===== src/rtl/fp_add_arbiter.sv =====
// fp_add_arbiter: shares one pipelined fp_add datapath among NREQ requesters.
//
// A combinational round-robin search picks one eligible requester per cycle.
// Its operands go into the issue register that drives the fp_add. A {valid, id}
// tag follows each issue through a LATENCY-deep shift register. When the tag
// reaches the end, fpa_result belongs to that requester and is returned.
// Per-requester outstanding counters limit each requester to MAX_OUT
// operations in flight.
//
// Ports
//   clock       : single clock, rising edge
//   reset_n     : asynchronous active-low reset
//   req_valid   : [NREQ] operation request per requester
//   req_ready   : [NREQ] one-hot grant; transfer when valid & ready
//   req_a/req_b : [NREQ*32] operands, requester i at bits [32i+31:32i]
//   fpa_dataa/b : registered operands to the fp_add instance
//   fpa_result  : fp_add result, valid LATENCY cycles after operands
//   resp_valid  : one-cycle pulse marking a returned result
//   resp_id     : owner of resp_data
//   resp_data   : returned sum (fpa_result)
//   busy        : any operation in flight

// Counter sanity checks, kept apart from the datapath.
module fp_add_arbiter_chk #(
   parameter int NREQ    = 4,
   parameter int MAX_OUT = 4,
   parameter int CW      = 3
) (
   input logic                 clock,
   input logic                 reset_n,
   input logic [NREQ*CW-1:0]   outstanding,
   input logic [NREQ-1:0]      inc,
   input logic [NREQ-1:0]      dec
);
   // Flag any counter overflow or underflow before it can happen.
   always @(posedge clock) begin
      if (reset_n) begin
         for (int i = 0; i < NREQ; i++) begin
            assert (!(inc[i] && !dec[i] && (outstanding[i*CW +: CW] >= CW'(MAX_OUT))));
            assert (!(dec[i] && !inc[i] && (outstanding[i*CW +: CW] == {CW{1'b0}})));
            assert (outstanding[i*CW +: CW] <= CW'(MAX_OUT));
         end
      end
   end
endmodule

module fp_add_arbiter #(
   parameter int NREQ    = 4,
   parameter int LATENCY = 10,
   parameter int MAX_OUT = 4
) (
   input  logic                                      clock,
   input  logic                                      reset_n,
   input  logic [NREQ-1:0]                           req_valid,
   output logic [NREQ-1:0]                           req_ready,
   input  logic [NREQ*32-1:0]                        req_a,
   input  logic [NREQ*32-1:0]                        req_b,
   output logic [31:0]                               fpa_dataa,
   output logic [31:0]                               fpa_datab,
   input  logic [31:0]                               fpa_result,
   output logic                                      resp_valid,
   output logic [((NREQ > 1) ? $clog2(NREQ) : 1)-1:0] resp_id,
   output logic [31:0]                               resp_data,
   output logic                                      busy
);
   localparam int IDW = (NREQ > 1) ? $clog2(NREQ) : 1;
   localparam int CW  = $clog2(MAX_OUT + 1);
   localparam logic [CW-1:0] MAX_OUT_C = CW'(MAX_OUT);

   logic [IDW-1:0]     rr_ptr_r;
   logic [CW-1:0]      out_r [NREQ];
   logic               iss_vld_r;
   logic [IDW-1:0]     iss_id_r;
   logic [31:0]        dataa_r;
   logic [31:0]        datab_r;
   logic [LATENCY-1:0] tag_vld_r;
   logic [IDW-1:0]     tag_id_r [LATENCY];

   logic [NREQ-1:0]    rsp_hit_s;
   logic [NREQ-1:0]    elig_s;
   logic               grant_vld_s;
   logic [IDW-1:0]     grant_id_s;
   logic               accept_s;
   logic [31:0]        opa_s;
   logic [31:0]        opb_s;
   logic [NREQ*CW-1:0] out_flat_s;

   // (base + offset) mod NREQ, for offsets in 0..NREQ.
   function automatic logic [IDW-1:0] rr_index(input logic [IDW-1:0] base, input int offset);
      int sum;
      sum = int'(base) + offset;
      if (sum >= NREQ) begin
         return IDW'(sum - NREQ);
      end else begin
         return IDW'(sum);
      end
   endfunction

   // Eligibility. A response returning to i this cycle frees a slot at once,
   // so a requester at MAX_OUT can be accepted in the same cycle.
   always_comb begin
      rsp_hit_s = '0;
      elig_s    = '0;
      for (int i = 0; i < NREQ; i++) begin
         rsp_hit_s[i] = tag_vld_r[LATENCY-1] && (tag_id_r[LATENCY-1] == IDW'(i));
         elig_s[i]    = req_valid[i] && ((out_r[i] < MAX_OUT_C) || rsp_hit_s[i]);
      end
   end

   // Round-robin search upward from rr_ptr with wrap-around; the first hit wins.
   always_comb begin
      grant_vld_s = 1'b0;
      grant_id_s  = '0;
      for (int k = 0; k < NREQ; k++) begin
         grant_id_s  = (!grant_vld_s && elig_s[rr_index(rr_ptr_r, k)]) ? rr_index(rr_ptr_r, k) : grant_id_s;
         grant_vld_s = grant_vld_s | elig_s[rr_index(rr_ptr_r, k)];
      end
   end

   // One-hot ready. It is forced low while reset is held.
   always_comb begin
      req_ready = '0;
      if (grant_vld_s && reset_n) begin
         req_ready[grant_id_s] = 1'b1;
      end else begin
         req_ready = '0;
      end
   end

   assign accept_s = grant_vld_s && reset_n;

   // Operand mux for the granted requester.
   always_comb begin
      opa_s = 32'h0000_0000;
      opb_s = 32'h0000_0000;
      for (int i = 0; i < NREQ; i++) begin
         opa_s = opa_s | ((grant_id_s == IDW'(i)) ? req_a[i*32 +: 32] : 32'h0000_0000);
         opb_s = opb_s | ((grant_id_s == IDW'(i)) ? req_b[i*32 +: 32] : 32'h0000_0000);
      end
   end

   // Issue stage: operands plus tag on accept; a zero bubble otherwise.
   always_ff @(posedge clock or negedge reset_n) begin
      if (!reset_n) begin
         rr_ptr_r  <= '0;
         iss_vld_r <= 1'b0;
         iss_id_r  <= '0;
         dataa_r   <= 32'h0000_0000;
         datab_r   <= 32'h0000_0000;
      end else if (accept_s) begin
         rr_ptr_r  <= rr_index(grant_id_s, 1);
         iss_vld_r <= 1'b1;
         iss_id_r  <= grant_id_s;
         dataa_r   <= opa_s;
         datab_r   <= opb_s;
      end else begin
         rr_ptr_r  <= rr_ptr_r;
         iss_vld_r <= 1'b0;
         iss_id_r  <= '0;
         dataa_r   <= 32'h0000_0000;
         datab_r   <= 32'h0000_0000;
      end
   end

   // Tag shift register. The last stage lines up with fpa_result for the same
   // operand pair, so it drives the response directly.
   always_ff @(posedge clock or negedge reset_n) begin
      if (!reset_n) begin
         tag_vld_r <= '0;
         for (int s = 0; s < LATENCY; s++) begin
            tag_id_r[s] <= '0;
         end
      end else begin
         tag_vld_r[0] <= iss_vld_r;
         tag_id_r[0]  <= iss_id_r;
         for (int s = 1; s < LATENCY; s++) begin
            tag_vld_r[s] <= tag_vld_r[s-1];
            tag_id_r[s]  <= tag_id_r[s-1];
         end
      end
   end

   // Outstanding counters. Accept and response together cancel out.
   always_ff @(posedge clock or negedge reset_n) begin
      if (!reset_n) begin
         for (int i = 0; i < NREQ; i++) begin
            out_r[i] <= '0;
         end
      end else begin
         for (int i = 0; i < NREQ; i++) begin
            case ({req_ready[i], rsp_hit_s[i]})
               2'b10:   out_r[i] <= out_r[i] + CW'(1'b1);
               2'b01:   out_r[i] <= out_r[i] - CW'(1'b1);
               default: out_r[i] <= out_r[i];
            endcase
         end
      end
   end

   // Flatten the counters for the checker.
   always_comb begin
      out_flat_s = '0;
      for (int i = 0; i < NREQ; i++) begin
         out_flat_s[i*CW +: CW] = out_r[i];
      end
   end

   fp_add_arbiter_chk #(
      .NREQ    (NREQ),
      .MAX_OUT (MAX_OUT),
      .CW      (CW)
   ) u_chk (
      .clock       (clock),
      .reset_n     (reset_n),
      .outstanding (out_flat_s),
      .inc         (req_ready),
      .dec         (rsp_hit_s)
   );

   assign fpa_dataa  = dataa_r;
   assign fpa_datab  = datab_r;
   assign resp_valid = tag_vld_r[LATENCY-1];
   assign resp_id    = tag_id_r[LATENCY-1];
   assign resp_data  = fpa_result;
   assign busy       = iss_vld_r | (|tag_vld_r);
endmodule

===== config.mk =====
export PLATFORM = asap7
export DESIGN_NAME = fp_add_arbiter
export DESIGN_NICKNAME = d
export VERILOG_FILES = /design/src/rtl/fp_add_arbiter.sv
export SDC_FILE = /design/constraint.sdc
export NUM_CORES = 1
export LEC_CHECK = 0
export BUFFER_PORTS_ARGS = -buffer_cell BUFx2_ASAP7_75t_R
export CORE_MARGIN = 1.2
export CORE_UTILIZATION = 35
export CORNER = BC
export DETAILED_ROUTE_END_ITERATION = 12
export PLACE_DENSITY_LB_ADDON = 0.08
export SYNTH_ARGS = -nofsm -noshare
export SYNTH_HDL_FRONTEND = slang
export SYNTH_SLANG_ARGS = --single-unit

===== constraint.sdc =====
# times in ps, capacitances in fF
create_clock -name clock -period 250 [get_ports clock]
set_input_delay 25 -clock clock [delete_from_list [all_inputs] [get_ports clock]]
set_output_delay 25 -clock clock [all_outputs]
set_load 2 [all_outputs]

## Word level (Yosys, flattened, before mapping)

Index checks and enable logic that the tools add are counted.

- Register bits after elaboration: 111
- ROM bits: 0
- Memories: 0
- Bits in writable memories: 0
- Bits in latches: 0
- Bits of input ports: 294
- Logic and storage cells: 139
- Output and inout port bits: 104

- Order comparisons: 15
- Multipliers: 0
- Shift operators: 0
- Eq/ne operators: 14
- Muxes and demuxes: 36
- Reduce and logical (&&, ||, !) cells: 27
- Divide/modulo/power cells: 0
- Bitwise gates (word level): 10
- $add $sub $neg: 17

Operator list:

| kind | count |
|---|---|
| 2-to-1 mux 32 bit | 10 |
| OR 32 bit | 6 |
| one-hot mux 3 bit (2 select lines) | 4 |
| 2-to-1 mux 2 bit | 10 |
| equality test 2 bit, second input constant | 8 |
| < comparator 2 x 3 -> 1 bit, second input constant | 5 |
| logical AND 1 bit | 13 |
| adder 3 x 1 -> 3 bit, second input constant | 4 |
| equality test 2 x 1 -> 1 bit, second input constant | 6 |
| greater-or-equal comparator 3 bit, second input constant | 4 |
| < comparator 3 bit, second input constant | 4 |
| subtractor 3 x 1 -> 3 bit, second input constant | 4 |
| OR reduction 10 bit | 1 |
| subtractor 2 x 1 -> 2 bit, second input constant | 5 |
| binary-select mux 1 bit (select 2 bit) | 4 |
| nonzero test 2 bit | 4 |
| adder 2 x 1 -> 3 bit, second input constant | 2 |
| adder 2 x 2 -> 3 bit, second input constant | 2 |
| 2-to-1 mux 1 bit | 6 |
| zero test 2 bit | 2 |
| logical OR 1 bit | 4 |
| 2-to-1 mux 4 bit | 1 |
| OR 1 bit | 4 |
| greater-or-equal comparator 2 x 3 -> 1 bit, second input constant | 1 |
| other kinds (3) | 5 |

## Logic depth before layout (Yosys ltp)

Gate-level depths: netlist of the first run.

- Depth in word-level cells: 18
- Gate-level depth with buffers: 13
- Gate-level depth less buffers: 11

## Worst setup path before layout of the first run

No wires, ideal clock.

- Path kind: register to register
- Start: reg tag_id_r, in the netlist resp_id[0]
- End: reg out_r, in the netlist out_flat_s[2]
- Slack: -40.4 ps
- Path buffers: 3
- Arrival time: 275.7 ps
- Data required time: 235.3 ps
- Period minus slack after synthesis: 290.4 ps
- Stages on the path, launching flop included: 14
- Cell sequence: DFFASRHQNx1 > BUFx6f > AND2x4 > AO32x1 > BUFx6f > OA211x2 > AO211x2 > BUFx2 > AOI21x1 > INVx1 > FAx1 > AND2x2 > AO21x1 > XNOR2x2

- Longest elaborated chain between the ends: 18

Ends and longest elaborated chain:

| item | RTL line | source |
|---|---|---|
| start: declaration | 77 | `logic [IDW-1:0] tag_id_r [LATENCY];` |
| start signal: indexed assignment | 178 | `tag_id_r[s] <= tag_id_r[s-1];` |
| equality test 2 x 1 -> 1 bit, or another cell as far along | 105 | `rsp_hit_s[i] = tag_vld_r[LATENCY-1] && (tag_id_r[LATENCY-1] == IDW'(i));` |
| logical AND 1 bit | 105 |  |
| logical OR 1 bit | 106 | `elig_s[i] = req_valid[i] && ((out_r[i] < MAX_OUT_C) \|\| rsp_hit_s[i]);` |
| logical AND 1 bit | 106 |  |
| binary-select mux 1 bit (select 2 bit) | 115, 116 |  |
| 2-to-1 mux 1 bit (implied by the code) | 115, 116 |  |
| zero test 1 bit / OR 1 bit (equally long branches) | 115, 116 |  |
| logical AND 1 bit, or another cell as far along | 115 | `grant_id_s = (!grant_vld_s && elig_s[rr_index(rr_ptr_r, k)]) ? rr_index(rr_ptr_r, k) : grant_id_s;` |
| [... 2 more ...] | - |  |
| 2-to-1 mux 2 bit | 115 |  |
| < comparator 2 x 3 -> 1 bit (implied by the code) / greater-or-equal comparator 2 x 1 -> 1 bit (equally long branches) | 124 | `req_ready[grant_id_s] = 1'b1;` |
| logical AND 1 bit (implied by the code) | 124 |  |
| 2-to-1 mux 1 bit (implied by the code) | 124 |  |
| demux 1 bit (select 2 bit) | 124 |  |
| 2-to-1 mux 4 bit | 123 | `if (grant_vld_s && reset_n) begin` |
| equality test 2 x 1 -> 1 bit / equality test 2 bit (equally long branches) | 191 | `case ({req_ready[i], rsp_hit_s[i]})` |
| one-hot mux 3 bit (2 select lines) / nonzero test 2 bit (equally long branches) | - |  |
| end signal: indexed assignment | 192 | `2'b10: out_r[i] <= out_r[i] + CW'(1'b1);` |
| end signal: indexed assignment | 193 | `2'b01: out_r[i] <= out_r[i] - CW'(1'b1);` |
| end signal: indexed assignment | 194 | `default: out_r[i] <= out_r[i];` |
| end: declaration | 71 | `logic [CW-1:0] out_r [NREQ];` |

Several ways; a longest one is shown, not always the timed one. The select of a mux whose other input is x is not followed.
A chain may end at the register's enable or synchronous reset.

## Final worst setup path of the first run

- Start: reg tag_vld_r[9]
- End: out req_ready[1]

- Longest elaborated chain between the ends: 15

Ends and longest elaborated chain:

| item | RTL line | source |
|---|---|---|
| start: declaration | 76 | `logic [LATENCY-1:0] tag_vld_r;` |
| start signal: indexed assignment | 177 | `tag_vld_r[s] <= tag_vld_r[s-1];` |
| logical AND 1 bit | 105 |  |
| logical OR 1 bit | 106 |  |
| logical AND 1 bit | 106 |  |
| binary-select mux 1 bit (select 2 bit) | 115, 116 |  |
| 2-to-1 mux 1 bit (implied by the code) | 115, 116 |  |
| zero test 1 bit / OR 1 bit (equally long branches) | 115, 116 |  |
| logical AND 1 bit, or another cell as far along | 115 |  |
| 2-to-1 mux 2 bit, or another cell as far along | 115 |  |
| 2-to-1 mux 2 bit / logical AND 1 bit (equally long branches) | 115 |  |
| 2-to-1 mux 2 bit | 115 |  |
| < comparator 2 x 3 -> 1 bit (implied by the code) / greater-or-equal comparator 2 x 1 -> 1 bit (equally long branches) | 124 |  |
| logical AND 1 bit (implied by the code) | 124 |  |
| 2-to-1 mux 1 bit (implied by the code) | 124 |  |
| demux 1 bit (select 2 bit) | 124 |  |
| 2-to-1 mux 4 bit * | 123 |  |
| end: declaration | 55 | `output logic [NREQ-1:0] req_ready,` |

Every way passes the cells marked *; elsewhere a longest branch is shown, timed or not. The select of a mux whose other input is x is not followed.

==> results.md, run 1 <==
* GRT Util Overall at 10.60%
* Reg2reg end: fpa_datab[20]$_DFF_PN0_
* Setup ws final at -40.82 ps
* DRC errors left at 0
* Max-cap violation count at 0
* Slew Limit Fails at 0
* RSZ-0062 raised after global routing: true
* Vias in the first global route at between 7000 and 8000
* # nets final at 1457
* Post-Route WL at 3.038 mm
* Min Tclk post-route at between 200 and 300 ps
* Clk buf depth at 2
* WP data arrival at approximately 270 ps
* CTS Root Cell: BUFx4
* Crit. End Element: primary output
* FF-to-FF path depth at 10
* WP buf/inv at 3
* Vias/cell at between 6 and 7
* Status: complete, but fails checks
* Failing checks: negative setup slack
* Syn. warnings at 1
* Clk pin slew, worst setup/hold paths at 24 ps
* Area growth syn-to-layout at 55.75%
* CP required at approximately 230 ps
* Finished Cell Area at 137.2 µm²
* Pleak at between 80 and 90 nW
* Slew HR at 35.10%
* CP max stage cell: DFFASRHQNx1
* Clock skew at ~4.0 ps
* Final Hold Fails at 0
* Core Area at 246.9 µm²
* Cell area after synthesis at 88.08 µm²
* Synth cell types at 36
* CP max FO at 5
* Fraction of registers with async set/reset at 100.0%
* Clock sink total at 111
* Share of cells above drive strength 1 at 67.38%
* Final core occ at a little under three fifths
* Peak VDD IR at 0.003123 V
* Routability cong. at between 0.5 and 0.6
* Slew @ Worst Pin at a little over 200 ps
* Hold Path Depth at 3
* Io pins at between 300 and 400
* Mean cell area of the mapped netlist at between 0.15 and 0.2 µm²
* Most frequent cell after synthesis: DFFASRHQNx1
* Wire length on M4 at 380 µm
* Sequential element share of the synthesized area at 47.77%
* Crit path cell chain: BUFx3 -> OR4x1 -> AO32x1 -> AND2x2 -> OR4x1 -> INVx1 -> BUFx3
* Largest cells by area after synthesis: DFFASRHQNx1, AO222x2, OA21x2, AND2x2, INVx1
* Vias post-DR at 8315
* M2 WL at around 1.1 mm
* First DRT Iteration DRCs at around 180
* N_diodes at 0
* Top cell type's share of synthesized area at 47.77%
* CTS tree: built
* Total global routing overflow at 0
* P per Cell Area at around 6700 nW/µm²
* Worst min-delay path class: input pin to register
* Crit Path Category: register to primary output
* Power Total at 0.9125 mW
* Reg2reg setup slack at -33 ps
* Port-buffer cells at between 300 and 400
* Dpl cell area at 119.0 µm²
* CP Launch Type: register
* Ys flop type: DFFASRHQNx1
* Detail Placement HPWL at 2.098 mm
* Commonest cells post-synth: DFFASRHQNx1, INVx1, AND2x2
* Hold endpoint: fpa_datab[28]$_DFF_PN0_
* Place WS at -12.72 ps
* M3 routed WL at 1.266 mm
* Initial Util at 35.67%
* Final period util at 116.3%
* Area leader, netlist: DFFASRHQNx1
* Clock latency on the worst-skew pair at between 50 and 60 ps
* Filler cells at 1363
* Hold_sp: req_b[28]
* Wire length per cell at 2.372 µm
* Critical path's top delay family: simple AND/OR/NAND/NOR gates
* First-pass detailed-route iteration total at 3
* Worst reg2reg path startpoint: tag_vld_r[9]$_DFF_PN0_
* Die footprint at 333.5 µm²
* Synth Register Bits at 111
* Final-report setup violation count at 80
* F_max at 3439 MHz
* Cells after Synth at approximately 600
* Routed Antenna Nets at 0
* First-pass GRT wire length at 4.433 mm
* Row count at 58
* Pin count of the biggest net entering global routing at 112
* CP max stage delay at 62 ps
* H-tree Lvls at 3
* Die height at 18.26 µm
* Num CTS Buffers at 9
* Die Span X at 18.26 µm
-- registers in the layout, indices dropped and copies added, names as in the netlist --
| register | count |
|---|---|
| rr_ptr_r | 2 |
| tag_vld_r | 10 |
| iss_id_r | 2 |
| fpa_datab | 32 |
| tag_id_r | 18 |
| fpa_dataa | 32 |
| iss_vld_r | 1 |
| resp_id | 2 |
| out_flat_s | 12 |
-- cell families after synthesis --
group                    synth area share (%)
buffers and inverters                   12.73
AO/OA/AOI/OAI                           25.67
flip-flops                              47.77
AND/OR/NAND/NOR                         11.17
XOR/XNOR                                2.367
adder cells (fa/ha/maj)                0.2317
other                                 0.04966
-- layout make-up --
class | count | area [µm²] | share of cell area, %
sequential | 111 | 42.08 | 30.67
inverter | 108 | 4.797 | 3.497
multi-input combinational | 286 | 35.28 | 25.72
tie | 111 | 4.855 | 3.539
timing repair buffer | 535 | 45.31 | 33.03
tap | 116 | 3.383 | 2.466
clock buffer | 10 | 1.094 | 0.7971
clock inverter | 4 | 0.3791 | 0.2763
-- tightest hold or removal path, cell delays in order --
cell	delay [ps]
BUFx2	10
AO222x2	17
OA21x2	16
-- power by group --
group / switching (mW) / total, mW / leakage [nW] / internal, mW
clock: 0.232 / 0.350 / 1.13 / 0.117
sequential: 0 / 0.373 / 11.3 / 0.373
combinational: 0.0702 / 0.190 / 72.6 / 0.120
-- placed cells by master (no fill, tap or decap), drive strengths merged, types with 4 or more instances in the layout --
cell type  synthesis  routed
INV              108     112
NAND2              5       5
AO21               6       6
XNOR2             13      13
AND5               4       4
OA21              69      69
AO222             64      64
DFFASRHQN        111     111
BUF               77     545
OAI21              6       6
AND2              72      72
TIEHI              1     111
AND3              10      10
OR4                4       4
-- worst max-delay path by stage --
stage / start / end / depth (start not counted)
floorplan: resp_id[0]$_DFF_PN0_ / out_flat_s[2]$_DFFE_PN0P_ / 13
global placement: tag_vld_r[9]$_DFF_PN0_ / fpa_dataa[12]$_DFF_PN0_ / 8
detailed placement: tag_vld_r[9]$_DFF_PN0_ / fpa_datab[6]$_DFF_PN0_ / 9
global route: resp_id[0]$_DFF_PN0_ / req_ready[3] / 9
CTS: resp_id[0]$_DFF_PN0_ / req_ready[3] / 9
finish: tag_vld_r[9]$_DFF_PN0_ / req_ready[1] / 7
-- routing by layer --
metal / part of all wire [%] / GRT usage [%] / vias up
M4: 13 / 4.551 / 271
M5: 10 / 6.907 / 10
M1: - / - / 3029
M2: 35 / 23.29 / 4326
M7: 0 / 0 / -
M6: 0.099 / 0.1098 / 2
M3: 42 / 18.09 / 677
-- through the flow --
step	instances	hold slack [ps]	TNS, ps
2_1_floorplan	693	8.097	-376.7
3_3_place_gp	1112	31.01	-689.7
3_5_place_dp	1112	31.06	-760.9
4_1_cts	1237	0.07333	-2119
5_1_grt	1281	0.04529	-2277
6_report	1281	2.597	-1879
-- timing repair --
action / CTS / global route
pin swaps: 120 / 90
hold endpoints to repair: 64 / 33
hold buffers: 69 / 36
resized for setup: 86 / 19
endpoints found under the setup margin: 79 / 81
setup buffers: 27 / 17
gates cloned: 17 / 1
Note: power is estimated with default switching activity, not from simulation.
==> inputs of run 2 (changes only) <==
PLACE_DENSITY_LB_ADDON = 0.12   (was 0.08)
RECOVER_POWER = 50   (was not set)
==> run 2 against run 1 <==
Effect of this change:
- the run ends with max-capacitance violations, max-slew violations, negative setup slack unresolved
- cell count fell by 0.78%
- clock skew increased by 0.77 ps
- largest cell class unchanged
- utilization shrank 0.36 points
- critical path type unchanged
- critical endpoint unchanged
==> results.md, run 2 (same netlist as run 1, synthesis figures left out) <==
* Combinational Power Share at 19.9% (was 20.8%)
* Internal at 0.6655 mW (was 0.6097 mW)
* Peak VDD IR at 0.003541 V (was 0.003123 V)
* Wire length per cell at 2.271 µm (was 2.372 µm)
* Crit. End Element: primary output (unchanged)
* # nets final at 1445 (was 1457)
* Area occupied by multi-input gates at 35.28 µm² (unchanged)
* Port-buffer cells at 333 (unchanged)
* Clock skew at 4.795 ps (was 4.020 ps)
* Filler cells at 1323 (was 1363)
* Hold Path Depth at 3 (unchanged)
* CP required at 225 ps (about the same)
* CP max FO at 7 (was 5)
* GRT Util Overall at 9.941% (was 10.60%)
* Share of cells above drive strength 1 at 67.19% (was 67.38%)
* F_max at 3485 MHz (was 3439 MHz)
* Pin count of the biggest net entering global routing at 112 (unchanged)
* Num CTS Buffers at 9 (unchanged)
* H-tree Lvls at 3 (unchanged)
* CP Launch Type: register (unchanged)
* Core Area at 246.9 µm² (unchanged)
* Crit Path Category: register to primary output (unchanged)
* FF-to-FF path depth at 11 (was 10)
* Slew Limit Fails at 112 (was 0)
* WP buf/inv at 6 (was 3)
* Post-Route WL at 2.887 mm (was 3.038 mm)
* CTS Root Cell: BUFx4 (unchanged)
* Worst path depth at 10 (was 7)
* N_diodes at 0 (unchanged)
* Failing checks: max-capacitance violations, max-slew violations, negative setup slack (was negative setup slack)
* Sw power at 0.2961 mW (was 0.3027 mW)
* Commonest non-fill, non-tap cell in the layout: BUFx2 (unchanged)
* Routed Antenna Nets at 0 (unchanged)
* Max-cap violation count at 1 (was 0)
* Status: complete, but fails checks (unchanged)
* Vias in the first global route at 7490 (was 7624)
* CP max stage delay at 45 ps (was 62 ps)
* Total global routing overflow at 0 (unchanged)
* Slew @ Worst Pin at 412.9 ps (was 207.7 ps)
* WP data arrival at 262 ps (was 266 ps)
* First-pass detailed-route iteration total at 4 (was 3)
* Fin Hold WS at 3.127 ps (was 2.597 ps)
* P per Cell Area at 7056 nW/µm² (was 6652 nW/µm²)
* Clk buf depth at 2 (unchanged)
* Clock share of power at 41.3% (was 38.3%)
* Clock sink total at 111 (unchanged)
* RSZ-0062 raised after global routing: true (unchanged)
* CP max stage cell: DFFASRHQNx1 (unchanged)
* DRC errors left at 0 (unchanged)
* Io pins at 398 (unchanged)
* Die footprint at 333.5 µm² (unchanged)
* Setup ws final at -36.94 ps (was -40.82 ps)
* Area growth syn-to-layout at 54.74% (was 55.75%)
* Place WS at -7.662 ps (was -12.72 ps)
* Clock latency on the worst-skew pair at 51 ps (about the same)
* Cells after DPL at 1107 (was 1112)
* Slew HR at -29.05% (was 35.10%)
* Register area at 42.08 µm² (unchanged)
* Clk pin slew, worst setup/hold paths at 24 ps (about the same)
* Vias/cell at 6.445 (was 6.491)
* Crit path cell chain: BUFx6f -> INVx3 -> AO32x1 -> BUFx6f -> AOI22x1 -> BUFx3 -> OAI21x1 -> OR4x1 -> INVx1 -> BUFx3 (was BUFx3 -> OR4x1 -> AO32x1 -> AND2x2 -> OR4x1 -> INVx1 -> BUFx3)
* Final TNS setup at -1619 ps (was -1879 ps)
* Die height at 18.26 µm (unchanged)
* Critical path's top delay family: buffers and inverters (was simple AND/OR/NAND/NOR gates)
* Final Hold Fails at 0 (unchanged)
* Commonest cells after routing, fill and taps aside: BUFx2, DFFASRHQNx1, TIEHIx1 (unchanged)
* Routability cong. at 0.5480 (was 0.5487)
* Final-report setup violation count at 78 (was 80)
* Sequential share of power at 38.8% (was 40.9%)
* First-pass GRT wire length at 4.199 mm (was 4.433 mm)
* First DRT Iteration DRCs at 118 (was 175)
* Min Tclk post-route at 286.9 ps (was 290.8 ps)
* Final period util at 114.8% (was 116.3%)
* Post-Layout Cell Count at 1271 (was 1281)
* Detail Placement HPWL at 2.025 mm (was 2.098 mm)
* Worst min-delay path class: input pin to register (unchanged)
* CTS tree: built (unchanged)
* Pleak at 82.41 nW (was 85.01 nW)
* Switch share at 30.79% (was 33.17%)
* Row count at 58 (unchanged)
* Initial Util at 35.67% (unchanged)
* Vias post-DR at 8192 (was 8315)
* Die Span X at 18.26 µm (unchanged)
[run 2: cell types whose count changed in the layout (fill, tap and decap cells not counted), sizes merged]
cell / change
INV: -1
BUF: -9
[run 2: worst min-delay path, delay by kind of cell]
family                 cells  cell delay [ps]
buffers and inverters      1               11
AO/OA/AOI/OAI              2               33
[run 2: repair_timing]
item,in CTS,in global routing
endpoints found under the setup margin,71,80
gates resized for setup,69,35
hold endpoints to repair,64,36
setup buffers,18,10
hold buffers,74,36
pin swaps,25,68
cloned,11,5
[run 2: stage by stage]
stage | utilization [%] | instance area [µm²] | total power [mW]
3_5_place_dp | 48.08 | 118.7 | 0.5373
5_1_grt | 55.20 | 136.3 | 0.9976
6_report | 55.20 | 136.3 | 0.9617
2_1_floorplan | - | 93.46 | 0.4464
3_3_place_gp | 48.08 | 118.7 | 0.5368
4_1_cts | 53.27 | 131.5 | 0.9573
[run 2: final timing paths]
kind | from | to | slack, ps
setup / recovery | tag_vld_r[9]$_DFF_PN0_ | req_ready[1] | -37
setup reg to reg | tag_vld_r[9]$_DFF_PN0_ | fpa_dataa[21]$_DFF_PN0_ | -26
hold / removal | req_b[16] | fpa_datab[16]$_DFF_PN0_ | 3
hold reg to reg | tag_id_r[19]$_DFF_PN0_ | tag_id_r[17]$_DFF_PN0_ | 28
min in group asynchronous | reset_n | fpa_dataa[1]$_DFF_PN0_ | 71
max in group asynchronous | reset_n | fpa_dataa[14]$_DFF_PN0_ | 81
[run 2: per-layer routing]
| metal | track usage (%) | wire length [µm] |
|---|---|---|
| M6 | 0.4208 | 9 |
| M4 | 4.298 | 356 |
| M2 | 21.72 | 1015 |
| M7 | 0 | 0 |
| M3 | 17.28 | 1230 |
| M5 | 5.968 | 273 |
[run 2: final cells by class]
type | instances | area share, %
repair buffers | 523 | 32.26
well taps | 116 | 2.482
multi-input cells | 286 | 25.89
clock inverters | 3 | 0.1926
flip-flops and latches | 111 | 30.87
tie cells | 111 | 3.562
clock buffers | 13 | 1.198
inverters | 108 | 3.541
[run 2: power groups by stage]
stage          logic, mW  clock network (mW)  registers [mW]
6_report           0.191               0.397           0.373
5_1_grt            0.200               0.424           0.374
4_1_cts            0.178               0.406           0.373
3_5_place_dp       0.151                   0           0.386
3_3_place_gp       0.151                   0           0.386
2_1_floorplan     0.0604                   0           0.386
